===== config.mk =====
export PLATFORM = ihp-sg13g2
export DESIGN_NAME = multicycle_control_fsm
export DESIGN_NICKNAME = d
export VERILOG_FILES = /design/src/rtl/multicycle_control_fsm.sv
export SDC_FILE = /design/constraint.sdc
export NUM_CORES = 1
export LEC_CHECK = 0
export ABC_CLOCK_PERIOD_IN_PS = 3650
export BUFFER_PORTS_ARGS = -buffer_cell sg13g2_buf_2
export CAP_MARGIN = 20
export CORE_MARGIN = 20
export CORE_UTILIZATION = 60
export CTS_BUF_LIST = sg13g2_buf_4 sg13g2_buf_8 sg13g2_buf_16
export CTS_CLUSTER_DIAMETER = 80
export DETAILED_ROUTE_END_ITERATION = 10
export PLACE_DENSITY = 0.88
export SLEW_MARGIN = 30
export SYNTH_ARGS = -nofsm -noshare
export SYNTH_HDL_FRONTEND = slang
export SYNTH_SLANG_ARGS = --single-unit

===== constraint.sdc =====
create_clock -name clk -period 3.65 [get_ports clk]
set_clock_uncertainty 0.15 [all_clocks]
set_input_delay 0.73 -clock clk [delete_from_list [all_inputs] [get_ports clk]]
set_output_delay 0.73 -clock clk [all_outputs]
set_load 0.02 [all_outputs]

===== src/rtl/multicycle_control_fsm.sv =====
// Multi-cycle RV32 control sequencer: FETCH/DECODE/EXEC/MEM/WB with ready-handshaked
// memories, handshake timeout, illegal-opcode trap and a retired-instruction counter.
module multicycle_control_fsm #(
    parameter int unsigned CNT_W   = 32,
    parameter int unsigned TIMEOUT = 255
) (
    input  logic             clk,
    input  logic             reset_n,
    input  logic [6:0]       opcode,
    input  logic             imem_ready,
    input  logic             dmem_ready,
    output logic             imem_req,
    output logic             ir_write,
    output logic             pc_write,
    output logic             dmem_req,
    output logic             ALUSrc,
    output logic             MemtoReg,
    output logic             RegWrite,
    output logic             MemRead,
    output logic             MemWrite,
    output logic [1:0]       ALUOp,
    output logic             illegal,
    output logic             timeout,
    output logic [2:0]       state,
    output logic [CNT_W-1:0] instret
);

    localparam int unsigned WAIT_W = $clog2(TIMEOUT + 1);

    localparam logic [6:0] OP_R  = 7'b0110011;
    localparam logic [6:0] OP_I  = 7'b0010011;
    localparam logic [6:0] OP_LW = 7'b0000011;
    localparam logic [6:0] OP_SW = 7'b0100011;

    typedef enum logic [2:0] {
        S_FETCH  = 3'd0,
        S_DECODE = 3'd1,
        S_EXEC   = 3'd2,
        S_MEM    = 3'd3,
        S_WB     = 3'd4,
        S_TRAP   = 3'd5
    } state_t;

    state_t             state_q;
    state_t             state_d;
    logic               run_q;
    logic [6:0]         op_q;
    logic [6:0]         op_d;
    logic [WAIT_W-1:0]  wait_q;
    logic [WAIT_W-1:0]  wait_d;
    logic [CNT_W-1:0]   instret_q;
    logic               illegal_q;
    logic               timeout_q;
    logic               retire;
    logic               illegal_set;
    logic               timeout_set;
    logic               op_lw;
    logic               op_sw;
    logic               op_i;
    logic               op_supported;
    logic               expire;

    assign op_lw        = (op_q == OP_LW);
    assign op_sw        = (op_q == OP_SW);
    assign op_i         = (op_q == OP_I);
    assign op_supported = (opcode == OP_R) || (opcode == OP_I) ||
                          (opcode == OP_LW) || (opcode == OP_SW);
    // This no-ready cycle is the TIMEOUT-th consecutive one; a ready here still wins.
    assign expire       = (wait_q == WAIT_W'(TIMEOUT - 1));

    // State register; run_q keeps every output low until the first edge after reset release.
    always_ff @(posedge clk or negedge reset_n) begin
        if (!reset_n) begin
            state_q <= S_FETCH;
            run_q   <= 1'b0;
        end else begin
            state_q <= state_d;
            run_q   <= 1'b1;
        end
    end

    always_ff @(posedge clk or negedge reset_n) begin
        if (!reset_n) begin
            op_q      <= '0;
            wait_q    <= '0;
            instret_q <= '0;
            illegal_q <= 1'b0;
            timeout_q <= 1'b0;
        end else begin
            op_q   <= op_d;
            wait_q <= wait_d;
            if (retire) begin
                instret_q <= instret_q + CNT_W'(1);
            end
            if (illegal_set) begin
                illegal_q <= 1'b1;
            end
            if (timeout_set) begin
                timeout_q <= 1'b1;
            end
        end
    end

    // Next-state, wait counter, opcode capture and retire decision.
    always_comb begin
        state_d     = state_q;
        op_d        = op_q;
        wait_d      = '0;
        retire      = 1'b0;
        illegal_set = 1'b0;
        timeout_set = 1'b0;
        if (run_q) begin
            case (state_q)
                S_FETCH: begin
                    if (imem_ready) begin
                        state_d = S_DECODE;
                    end else if (expire) begin
                        state_d     = S_TRAP;
                        timeout_set = 1'b1;
                    end else begin
                        wait_d = wait_q + WAIT_W'(1);
                    end
                end
                S_DECODE: begin
                    op_d = opcode;
                    if (op_supported) begin
                        state_d = S_EXEC;
                    end else begin
                        state_d     = S_TRAP;
                        illegal_set = 1'b1;
                    end
                end
                S_EXEC: begin
                    state_d = (op_lw || op_sw) ? S_MEM : S_WB;
                end
                S_MEM: begin
                    if (dmem_ready) begin
                        if (op_sw) begin
                            state_d = S_FETCH;
                            retire  = 1'b1;
                        end else begin
                            state_d = S_WB;
                        end
                    end else if (expire) begin
                        state_d     = S_TRAP;
                        timeout_set = 1'b1;
                    end else begin
                        wait_d = wait_q + WAIT_W'(1);
                    end
                end
                S_WB: begin
                    state_d = S_FETCH;
                    retire  = 1'b1;
                end
                S_TRAP: begin
                    state_d = S_TRAP;
                end
                default: begin
                    state_d = S_FETCH;
                end
            endcase
        end
    end

    // Datapath controls decoded from the current state and the captured opcode.
    always_comb begin
        imem_req = 1'b0;
        ir_write = 1'b0;
        pc_write = 1'b0;
        dmem_req = 1'b0;
        ALUSrc   = 1'b0;
        MemtoReg = 1'b0;
        RegWrite = 1'b0;
        MemRead  = 1'b0;
        MemWrite = 1'b0;
        ALUOp    = 2'b00;
        if (run_q) begin
            case (state_q)
                S_FETCH: begin
                    imem_req = 1'b1;
                    ir_write = imem_ready;
                end
                S_EXEC: begin
                    ALUSrc = op_lw || op_sw || op_i;
                    ALUOp  = {op_i, 1'b0};
                end
                S_MEM: begin
                    ALUSrc   = op_lw || op_sw || op_i;
                    ALUOp    = {op_i, 1'b0};
                    dmem_req = 1'b1;
                    MemRead  = op_lw;
                    MemWrite = op_sw;
                    pc_write = op_sw && dmem_ready;
                end
                S_WB: begin
                    ALUSrc   = op_lw || op_sw || op_i;
                    ALUOp    = {op_i, 1'b0};
                    RegWrite = 1'b1;
                    MemtoReg = op_lw;
                    pc_write = 1'b1;
                end
                default: begin
                    imem_req = 1'b0;
                end
            endcase
        end
    end

    assign state   = state_q;
    assign instret = instret_q;
    assign illegal = illegal_q;
    assign timeout = timeout_q;

endmodule


# Word-level counts from Yosys, hierarchy flattened
# Index checks and enable logic that the tools add are counted.
# classes
n_mux	44
reduce_logical	9
n_addsub	2
eq_ne	13
# op_table
cell	count
$add A32 B1 Y32 const B	1
$mux W8	4
$mux W1	27
$eq A7 B6 Y1 const B	3
$mux W3	6
$pmux W8 S2	1
$pmux W3 S5	1
$eq A7 B2 Y1 const B	2
$eq A7 B5 Y1 const B	2
$add A8 B1 Y8 const B	1
$eq A8 B8 Y1 const B	1
$eq A3 B2 Y1 const B	2
$eq A3 B3 Y1 const B	2
$pmux W1 S2	3
$logic_or A1 B1 Y1	5
$mux W2	2
$eq A3 B1 Y1 const B	1
$logic_not A3 Y1	1
$reduce_or A3 Y1	1
$reduce_and A2 Y1	1
$logic_and A1 B1 Y1	1
# totals
wordCells	75
reg_bits	53
inputBits	11
out_inout_bits	48

# Logic depth before layout (Yosys ltp)
# Gate-level depths: netlist of the first run.
# logic_depth
word_depth	7
mapped_depth	7
depth_no_buf	5

# Worst setup path before layout of the first run
# OpenSTA, ideal clock, no wires.
# synth_timing
path_type	input port to output port
startpoint	in dmem_ready
endpoint	out pc_write
arrival_ns	1.052
t_required_ns	2.770
path_buffers	0
stages	2
path_slack_ns	1.718
path_cell_list	nand2_1 -> o21ai_1
# synth_via
elab_chain_len	3
# synth_rtl
element	line	rtl
start, declared	11	input logic dmem_ready,
$logic_and A1 B1 Y1	193	pc_write = op_sw && dmem_ready;
$pmux W1 S2	178	case (state_q)
$mux W1	177	if (run_q) begin
end, declared	14	output logic pc_write,
# No other way between the ends.

# Worst setup path in the final report of the first run
# layout_timing
startpoint	reg state_q[1] (netlist: state[1])
endpoint	out pc_write
# layout_via
elab_chain_len	3
elab_cells_between_ends	4
classes_between	eq/ne (2); mux (2)
# layout_rtl
element	line	rtl
start, declared	44	state_t state_q;
start signal, assigned	77	state_q <= state_d;
$eq A3 B3 Y1 / $eq A3 B2 Y1 (equally long branches)	178	
$pmux W1 S2 *	178	
$mux W1 *	177	
# Mark *: on every way between the ends. The rest lies on a longest branch, timed or not.

==> results.toml, run 1 <==
[synthesis]
synth_top_area_frac = 0.5198
yosysTopAreaCell = "dfrbpq_1"
synth_seq_cells = 53
synthesis.nets = 288
yosysSeqAreaShare = 0.5198
synthCells = 277
synth_area_per_cell_sq_um = 18.03
synth.distinct_cells = 36
synthTopCellsByArea = "dfrbpq_1, xor2_1, xnor2_1, nor3_1, nor2_1"
syn_area_sq_um = 4995
ys.warnings.count = 1

[grt]
overflow = 0
grtUsagemetal3 = 0.1019
use_metal2 = 0.1842
grt_max_degree = 9
antenna_found_initial = 0
grt_pass1_vias = 2118
track_usage = 0.06887
grt-busiest-layer = "Metal2"
grt_pass1_wl_microns = 13660
use_metal4 = 0

[drt]
final_antenna_net_count = 0
dr_wl_metal4_microns = 187
drtIter0Drc = 122
wl_per_cell_microns = 24.30
wl_microns = 8577
dr.pass1.iters = 4
metal2_length_microns = 4771
metal3WireLength_microns = 3619
drc_errors = 0
vias = 2174
vias_per_cell = 6.159

[timing]
holdWs_ps = 129.7
fanout_violations = 0
period_minus_slack_ps = 2260
setup_violations = 0
fin_crit_sh = 0.6192
hold_viol_final = 0
rsz0062_at_grt = "false"
tightest_slew_ps = 501.9
setup_tns_ps = 0
postLayoutSetupSlackWorst_ps = 1390
timing.final.max_slew_violations = 0
slew_headroom = 0.7998
clock.fmax_ghz = 0.4425

[placement]
port_buffers = 57
gp_congestion = 0.5058
dpl.cell_count = 341
pre_cts_ws_ps = 1559
place_hpwl_microns = 6784

[clock_tree]
cts.sinks = 53
cts_hold_buffers = 0
clkTransAtPathRegs_ps = 50
clock-root-buffer = "buf_4"
numCtsBuffers = 9
cts_buffer_depth = 2
tritoncts = "built"
insertion_delay_ps = 220
post-cts-setup-buffer-count = 0
cts_resized = 0
htree_levels = 3

[worst_hold_path]
min_path_cells = 1
worstHoldStart = "instret[31]"
hp-class = "flip-flop to flip-flop"

[setup_path]
worstRegToRegCells = 8
crit_start = "state[1]"
critPathKind = "flip-flop to primary output"
worstReg2RegStart = "state[1]"
worst_setup_path_start_kind = "flip-flop"
worstPathRequired_ps = 2770
worstPathArrival_ps = 1380
cp_max_fo = 8
worstSetupEndpointType = "primary output"

[die]
die-area_sq_um = 17220
io_pins = 59
die_x_microns = 131.2
nWellTaps = 0
start_util = 0.6333
num_rows = 23
core-area_sq_um = 7887
die_y_microns = 131.2

[power]
seq_power_share = 0.697
p_per_area_nw_per_um2 = 228.8
internal-power_mw = 1.033
clock_power_share = 0.165
p_leak_nw = 171.2
netSwitchingFraction = 0.2021
netSwitchingPower_mw = 0.2617
combPwrFrac = 0.138
peakVddDrop_uv = 1604

[cells_and_area]
multi_input_area_sq_um = 2154
fin_nets = 363
antenna_cells = 0
area_delta_synth_final_pct = 13.26
finalNonFillerCells = 353
ff_latch_area_sq_um = 2596
drive_gt1_frac = 0.2181
num-fill-cells = 361

[status]
status = "finished clean"

[run]
cap_violations = 0
-- state kept, by name (all words and copies together), names as in the netlist --
signal and flops:
instret 32, wait_q 8, op_q 7, state 3, illegal 1, run_q 1, timeout 1
-- final timing paths --
| kind | endpoint | slack (ps) |
|---|---|---|
| min | instret[31] | 130 |
| max | pc_write | 1390 |
| max reg2reg | instret[12] | 1830 |
| max in group asynchronous | instret[20] | 2260 |
| min reg2reg | instret[31] | 130 |
| min in group asynchronous | wait_q[6] | 590 |
-- cell usage after synthesis --
cell,number
dfrbpq_1,53
xor2_1,26
nor2_1,23
nand2_1,20
nor3_1,19
inv_1,18
xnor2_1,12
nand4_1,9
o21ai_1,9
mux2_1,7
nand3_1,7
and2_1,6
and4_1,6
nor2b_1,6
a21oi_1,5
and3_1,5
nand2b_1,5
a21o_1,4
buf_1,4
nor3_2,4
nor4_1,4
buf_2,3
nand3b_1,3
nor4_2,3
a221oi_1,2
and4_2,2
buf_4,2
buf_8,2
a21oi_2,1
a22oi_1,1
nor2_2,1
or2_1,1
or3_1,1
or4_1,1
tiehi,1
tielo,1
-- per-layer routing --
metal   part of all wire  vias to the layer above
Metal2              0.56                      994
Metal1                 -                     1131
Metal5                 0                        -
Metal3              0.42                       49
Metal4             0.022                        0
-- stage by stage --
stage	instance area, sq um	total power, mW	utilization
finish	5657	1.295	0.7173
global placement	5510	1.085	0.6986
floorplan	4995	1.022	-
detailed placement	5510	1.092	0.6986
global route	5657	1.342	0.7173
CTS	5657	1.300	0.7173
-- cell type report --
| cell class | instances | share of cell area |
|---|---|---|
| Sequential cell | 53 | 0.4589 |
| Multi-Input combinational cell | 193 | 0.3807 |
| Timing Repair Buffer | 75 | 0.1145 |
| Clock buffer | 9 | 0.02309 |
| Inverter | 18 | 0.01732 |
| Clock inverter | 3 | 0.002886 |
| Tie cell | 2 | 0.002566 |
-- layout by cell type (no fill, tap or decap), drive strengths merged, types with 9 or more instances in the layout --
cell / Yosys / final
buf: 11 / 84
dfrbpq: 53 / 53
xor2: 26 / 26
nor2: 24 / 24
nor3: 23 / 23
inv: 18 / 21
nand2: 20 / 20
xnor2: 12 / 12
nand4: 9 / 9
o21ai: 9 / 9
-- kinds of logic (layout without fill, tap and decap cells) --
kind of cell,after synthesis,after routing,synth area share
AO/OA/AOI/OAI,22,22,0.04649
XOR/XNOR,38,38,0.1104
buffers and inverters,29,105,0.04613
flip-flops,53,53,0.5198
multiplexers,7,7,0.02543
other,2,2,0.002906
AND/OR/NAND/NOR,126,126,0.2488
-- power groups by stage --
stage	combinational, mW	clock [mW]	sequential, mW
floorplan	0.100	0	0.922
global placement	0.174	0	0.912
detailed placement	0.179	0	0.913
CTS	0.179	0.219	0.902
global route	0.196	0.238	0.908
finish	0.178	0.214	0.903
-- worst max-delay path, cell delays in order, from the launching register on --
cell and delay, ps:
dfrbpq_1 230, buf_1 180, nand3b_1 190, nor2_1 150, nand2_1 100, o21ai_1 160, buf_2 150
Power figures use the tool's default switching activity.
==> run 2, diff against run 1 <==
ABC_CLOCK_PERIOD_IN_PS = 2000   (was 3650)
CORE_UTILIZATION = 50   (was 60)
PLACE_DENSITY = 0.78   (was 0.88)
clock period = 2 ns   (was 3.65 ns; I/O delays follow)
==> run 2 against run 1 <==
Net effect: non-clock buffer count increased by 3; clock-buffer cell count unchanged; hold slack got worse by 3.2 ps; wire length up 0.20%; via count fell by 2.0%; sequential power increased by 83%; worst setup slack lost 1200 ps; power up 82%; cell count up 0.85%; flip-flop and latch count unchanged.
==> results.toml, run 2 (synthesized netlist as in run 1, its figures left out) <==
[power]
clock_power_share = 0.165
combPwrFrac = 0.139
netSwitchingPower_mw = 0.4770
peakVddDrop_uv = 5087
internal-power_mw = 1.885
seq_power_share = 0.696
p_leak_nw = 261.3
netSwitchingFraction = 0.2019
p_per_area_nw_per_um2 = 416.0

[cells_and_area]
layout_commonest_cell = "buf_2"
drive_gt1_frac = 0.2163
antenna_cells = 0
mostFrequentLayoutCells = "buf_2, dfrbpq_1, xor2_1"
num-fill-cells = 484
fin_nets = 366
area_delta_synth_final_pct = 13.69
largest_reg_flops = 32

[setup_path]
crit_start = "state[0]"
critPathKind = "flip-flop to primary output"
worstPathRequired_ps = 1450
worstReg2RegStart = "instret[6]"
worstPathArrival_ps = 1260
slowest_stage = "dfrbpq_1"
slowest_delay_ps = 270
worst_setup_path_start_kind = "flip-flop"
worstSetupEndpointType = "primary output"
critPathTopFamily = "simple AND/OR/NAND/NOR gates"
cp.buffers_inverters = 1
crit_chain = "nand3b_1 > nor2_1 > nand2_1 > o21ai_1 > buf_2"
cp_max_fo = 8

[drt]
dr_wl_metal4_microns = 77
wl_per_cell_microns = 24.14
vias_per_cell = 5.986
wl_microns = 8594
dr.pass1.iters = 4
drtIter0Drc = 143
vias = 2131
metal3WireLength_microns = 3995
drc_errors = 0
final_antenna_net_count = 0
metal2_length_microns = 4521

[timing]
rsz0062_at_grt = "false"
tightest_slew_ps = 382.0
setup_violations = 0
setup_tns_ps = 0
postLayoutSetupSlackWorst_ps = 194.0
slew_headroom = 0.8477
period_minus_slack_ps = 1806
timing.final.max_slew_violations = 0
fin_crit_sh = 0.9030
clock.fmax_ghz = 0.5537
fanout_violations = 0
hold_viol_final = 0

[die]
nWellTaps = 0
io_pins = 59
die_x_microns = 140.0
die_y_microns = 140.0
core-area_sq_um = 9390
start_util = 0.5320
num_rows = 25
die-area_sq_um = 19590

[clock_tree]
insertion_delay_ps = 230
clock-root-buffer = "buf_4"
post-cts-setup-buffer-count = 0
numCtsBuffers = 9
cts_hold_buffers = 0
tritoncts = "built"
htree_levels = 3
clkTransAtPathRegs_ps = 50
cts_resized = 0
cts_buffer_depth = 2
cts.sinks = 53

[run]
cap_violations = 0

[placement]
place_hpwl_microns = 6885
port_buffers = 57
pre_cts_ws_ps = 333.1
gp_congestion = 0.5151

[grt]
grt_pass1_wl_microns = 13710
grt_max_degree = 9
grt_pass1_vias = 2186
antenna_found_initial = 0
track_usage = 0.06158
overflow = 0

[status]
status = "finished clean"

[worst_hold_path]
hp-class = "flip-flop to flip-flop"
worstHoldStart = "instret[31]"
run 2: changes by cell type in the layout (fill, tap and decap cells not counted):
cell and change:
buf_1 +3
run 2: worst paths after layout:
kind	depth (start not counted)	endpoint	slack, ps
max in group asynchronous	3	instret[24]	980
min in group asynchronous	1	wait_q[7]	210
setup reg to reg	6	instret[22]	400
setup / recovery	5	pc_write	190
hold / removal	1	instret[31]	130
hold reg to reg	1	instret[31]	130
run 2: area by class of cell:
class / instances / area (sq um) / share of cell area
tie: 2 / 14.52 / 0.002556
multi-input combinational: 193 / 2154 / 0.3792
inverter: 18 / 97.98 / 0.01725
clock buffer: 9 / 130.6 / 0.02300
timing repair buffer: 78 / 669.5 / 0.1179
sequential: 53 / 2596 / 0.4572
clock inverter: 3 / 16.33 / 0.002875
run 2: layer usage:
metal | vias up | track usage | part of all wire
Metal1 | 1141 | - | -
Metal2 | 966 | 0.1468 | 0.53
Metal3 | 24 | 0.1044 | 0.46
Metal4 | 0 | 0 | 0.0090
Metal5 | - | 0 | 0
run 2: power groups by stage:
stage	clock (mW)	sequential (mW)	combinational, mW
2_1_floorplan	0	1.68	0.183
3_3_place_gp	0	1.66	0.323
3_5_place_dp	0	1.67	0.331
4_1_cts	0.397	1.65	0.331
5_1_grt	0.432	1.66	0.363
6_report	0.390	1.65	0.327
run 2: stage by stage:
step                      hold slack (ps)  area [sq um]  std cells    util  total power [mW]
after floorplan                     149.0          4995        277       -             1.866
after global placement              117.0          5532        344  0.5892             1.985
after detailed placement            120.9          5532        344  0.5892             1.997
after CTS                           133.1          5679        356  0.6048             2.375
after global routing                137.4          5679        356  0.6048             2.452
final                               126.4          5679        356  0.6048             2.363
==> run 3, diff against run 2 <==
RECOVER_POWER = 25   (was unset)
==> run 3 against run 2 <==
Net effect: highest routed layer unchanged; utilization is essentially flat; wire length hardly changed; fmax stayed put; hold slack unchanged; clock power about the same; sequential power barely moved; combinational power hardly changed; via count unchanged.
==> results.toml, run 3 (synthesized netlist as in run 1, its figures left out) <==
[setup_path]
slowest_stage = "dfrbpq_1"
critPathKind = "flip-flop to primary output"
critPathTopFamily = "simple AND/OR/NAND/NOR gates"
cp_max_fo = 8
cp.buffers_inverters = 1
worst_setup_path_start_kind = "flip-flop"
worstPathRequired_ps = 1450
worstSetupEndpointType = "primary output"
slowest_delay_ps = 270
crit_chain = "nand3b_1 > nor2_1 > nand2_1 > o21ai_1 > buf_2"
reg2reg_slack_ps = 400
worstPathArrival_ps = 1260

[die]
core-area_sq_um = 9390
nWellTaps = 0
num_rows = 25
die_x_microns = 140.0
die_y_microns = 140.0
die-area_sq_um = 19590
start_util = 0.5320
io_pins = 59

[run]
cap_violations = 0

[clock_tree]
cts_buffer_depth = 2
cts_hold_buffers = 0
post-cts-setup-buffer-count = 0
htree_levels = 3
cts.sinks = 53
numCtsBuffers = 9
tritoncts = "built"
cts_resized = 0
clock-root-buffer = "buf_4"
insertion_delay_ps = 230
clkTransAtPathRegs_ps = 50

[grt]
antenna_found_initial = 0
grt_max_degree = 9
track_usage = 0.06158
overflow = 0
grt_pass1_vias = 2186
grt_pass1_wl_microns = 13710

[placement]
gp_congestion = 0.5151
dpl.cell_count = 344
place_hpwl_microns = 6885
placed_area_sq_um = 5532
port_buffers = 57

[cells_and_area]
mostFrequentLayoutCells = "buf_2, dfrbpq_1, xor2_1"
largest_reg_flops = 32
layout_commonest_cell = "buf_2"
area_delta_synth_final_pct = 13.66
finalNonFillerCells = 356
antenna_cells = 0
finalInstanceArea_sq_um = 5677
num-fill-cells = 485
fin_nets = 366
ff_latch_area_sq_um = 2596
multi_input_area_sq_um = 2154
drive_gt1_frac = 0.2135

[power]
p_per_area_nw_per_um2 = 416.1
peakVddDrop_uv = 5087
p_leak_nw = 261.3

[timing]
rsz0062_at_grt = "false"
slew_headroom = 0.8477
clock.fmax_ghz = 0.5537
setup_tns_ps = 0
period_minus_slack_ps = 1806
fanout_violations = 0
tightest_slew_ps = 382.0
hold_viol_final = 0
fin_crit_sh = 0.9030
setup_violations = 0
timing.final.max_slew_violations = 0

[drt]
vias = 2131
metal2_length_microns = 4520
dr.pass1.iters = 4
dr_wl_metal4_microns = 77
drc_errors = 0
metal3WireLength_microns = 3993
final_antenna_net_count = 0
wl_per_cell_microns = 24.13
vias_per_cell = 5.986
wl_microns = 8591
drtIter0Drc = 145

[worst_hold_path]
hp-class = "flip-flop to flip-flop"

[status]
status = "finished clean"
run 3: worst paths after layout:
path | start | endpoint | cells after the start
min reg2reg | instret[31] | instret[31] | 1
min | instret[31] | instret[31] | 1
max in group asynchronous | reset_n | instret[24] | 3
min in group asynchronous | reset_n | wait_q[7] | 1
max reg2reg | instret[6] | instret[22] | 6
max | state[0] | pc_write | 5
run 3: layout make-up:
cell class / count / area share
Multi-Input combinational cell: 193 / 0.3794
Timing Repair Buffer: 78 / 0.1176
Sequential cell: 53 / 0.4573
Clock inverter: 3 / 0.002876
Inverter: 18 / 0.01726
Tie cell: 2 / 0.002557
Clock buffer: 9 / 0.02301
run 3: metrics by stage:
step / util / worst slack, ps / power (mW) / hold slack (ps)
detailed placement: 0.5892 / 333.1 / 1.997 / 120.9
floorplan: - / 416.8 / 1.866 / 149.0
CTS: 0.6048 / 184.2 / 2.375 / 133.1
global route: 0.6046 / 103.1 / 2.452 / 137.4
finish: 0.6046 / 194.0 / 2.362 / 126.4
global placement: 0.5892 / 352.7 / 1.985 / 117.0
run 3: routing by layer:
| metal | share of wire | global-route usage |
|---|---|---|
| Metal2 | 0.53 | 0.1468 |
| Metal4 | 0.0090 | 0 |
| Metal5 | 0 | 0 |
| Metal3 | 0.46 | 0.1044 |
run 3: worst reg2reg max path: cells and delay by family, from the launching register on:
family | cells | stage delay (ps)
buf+inv | 1 | 170
flops | 1 | 240
simple gates | 4 | 770
xor+xnor | 1 | 140
run 3: report_power, final:
| part | total (mW) | switching, mW | internal, mW |
|---|---|---|---|
| Combinational | 0.327 | 0.185 | 0.142 |
| Clock | 0.390 | 0.219 | 0.170 |
| Sequential | 1.65 | 0.0728 | 1.57 |
| Total | 2.36 | 0.477 | 1.89 |
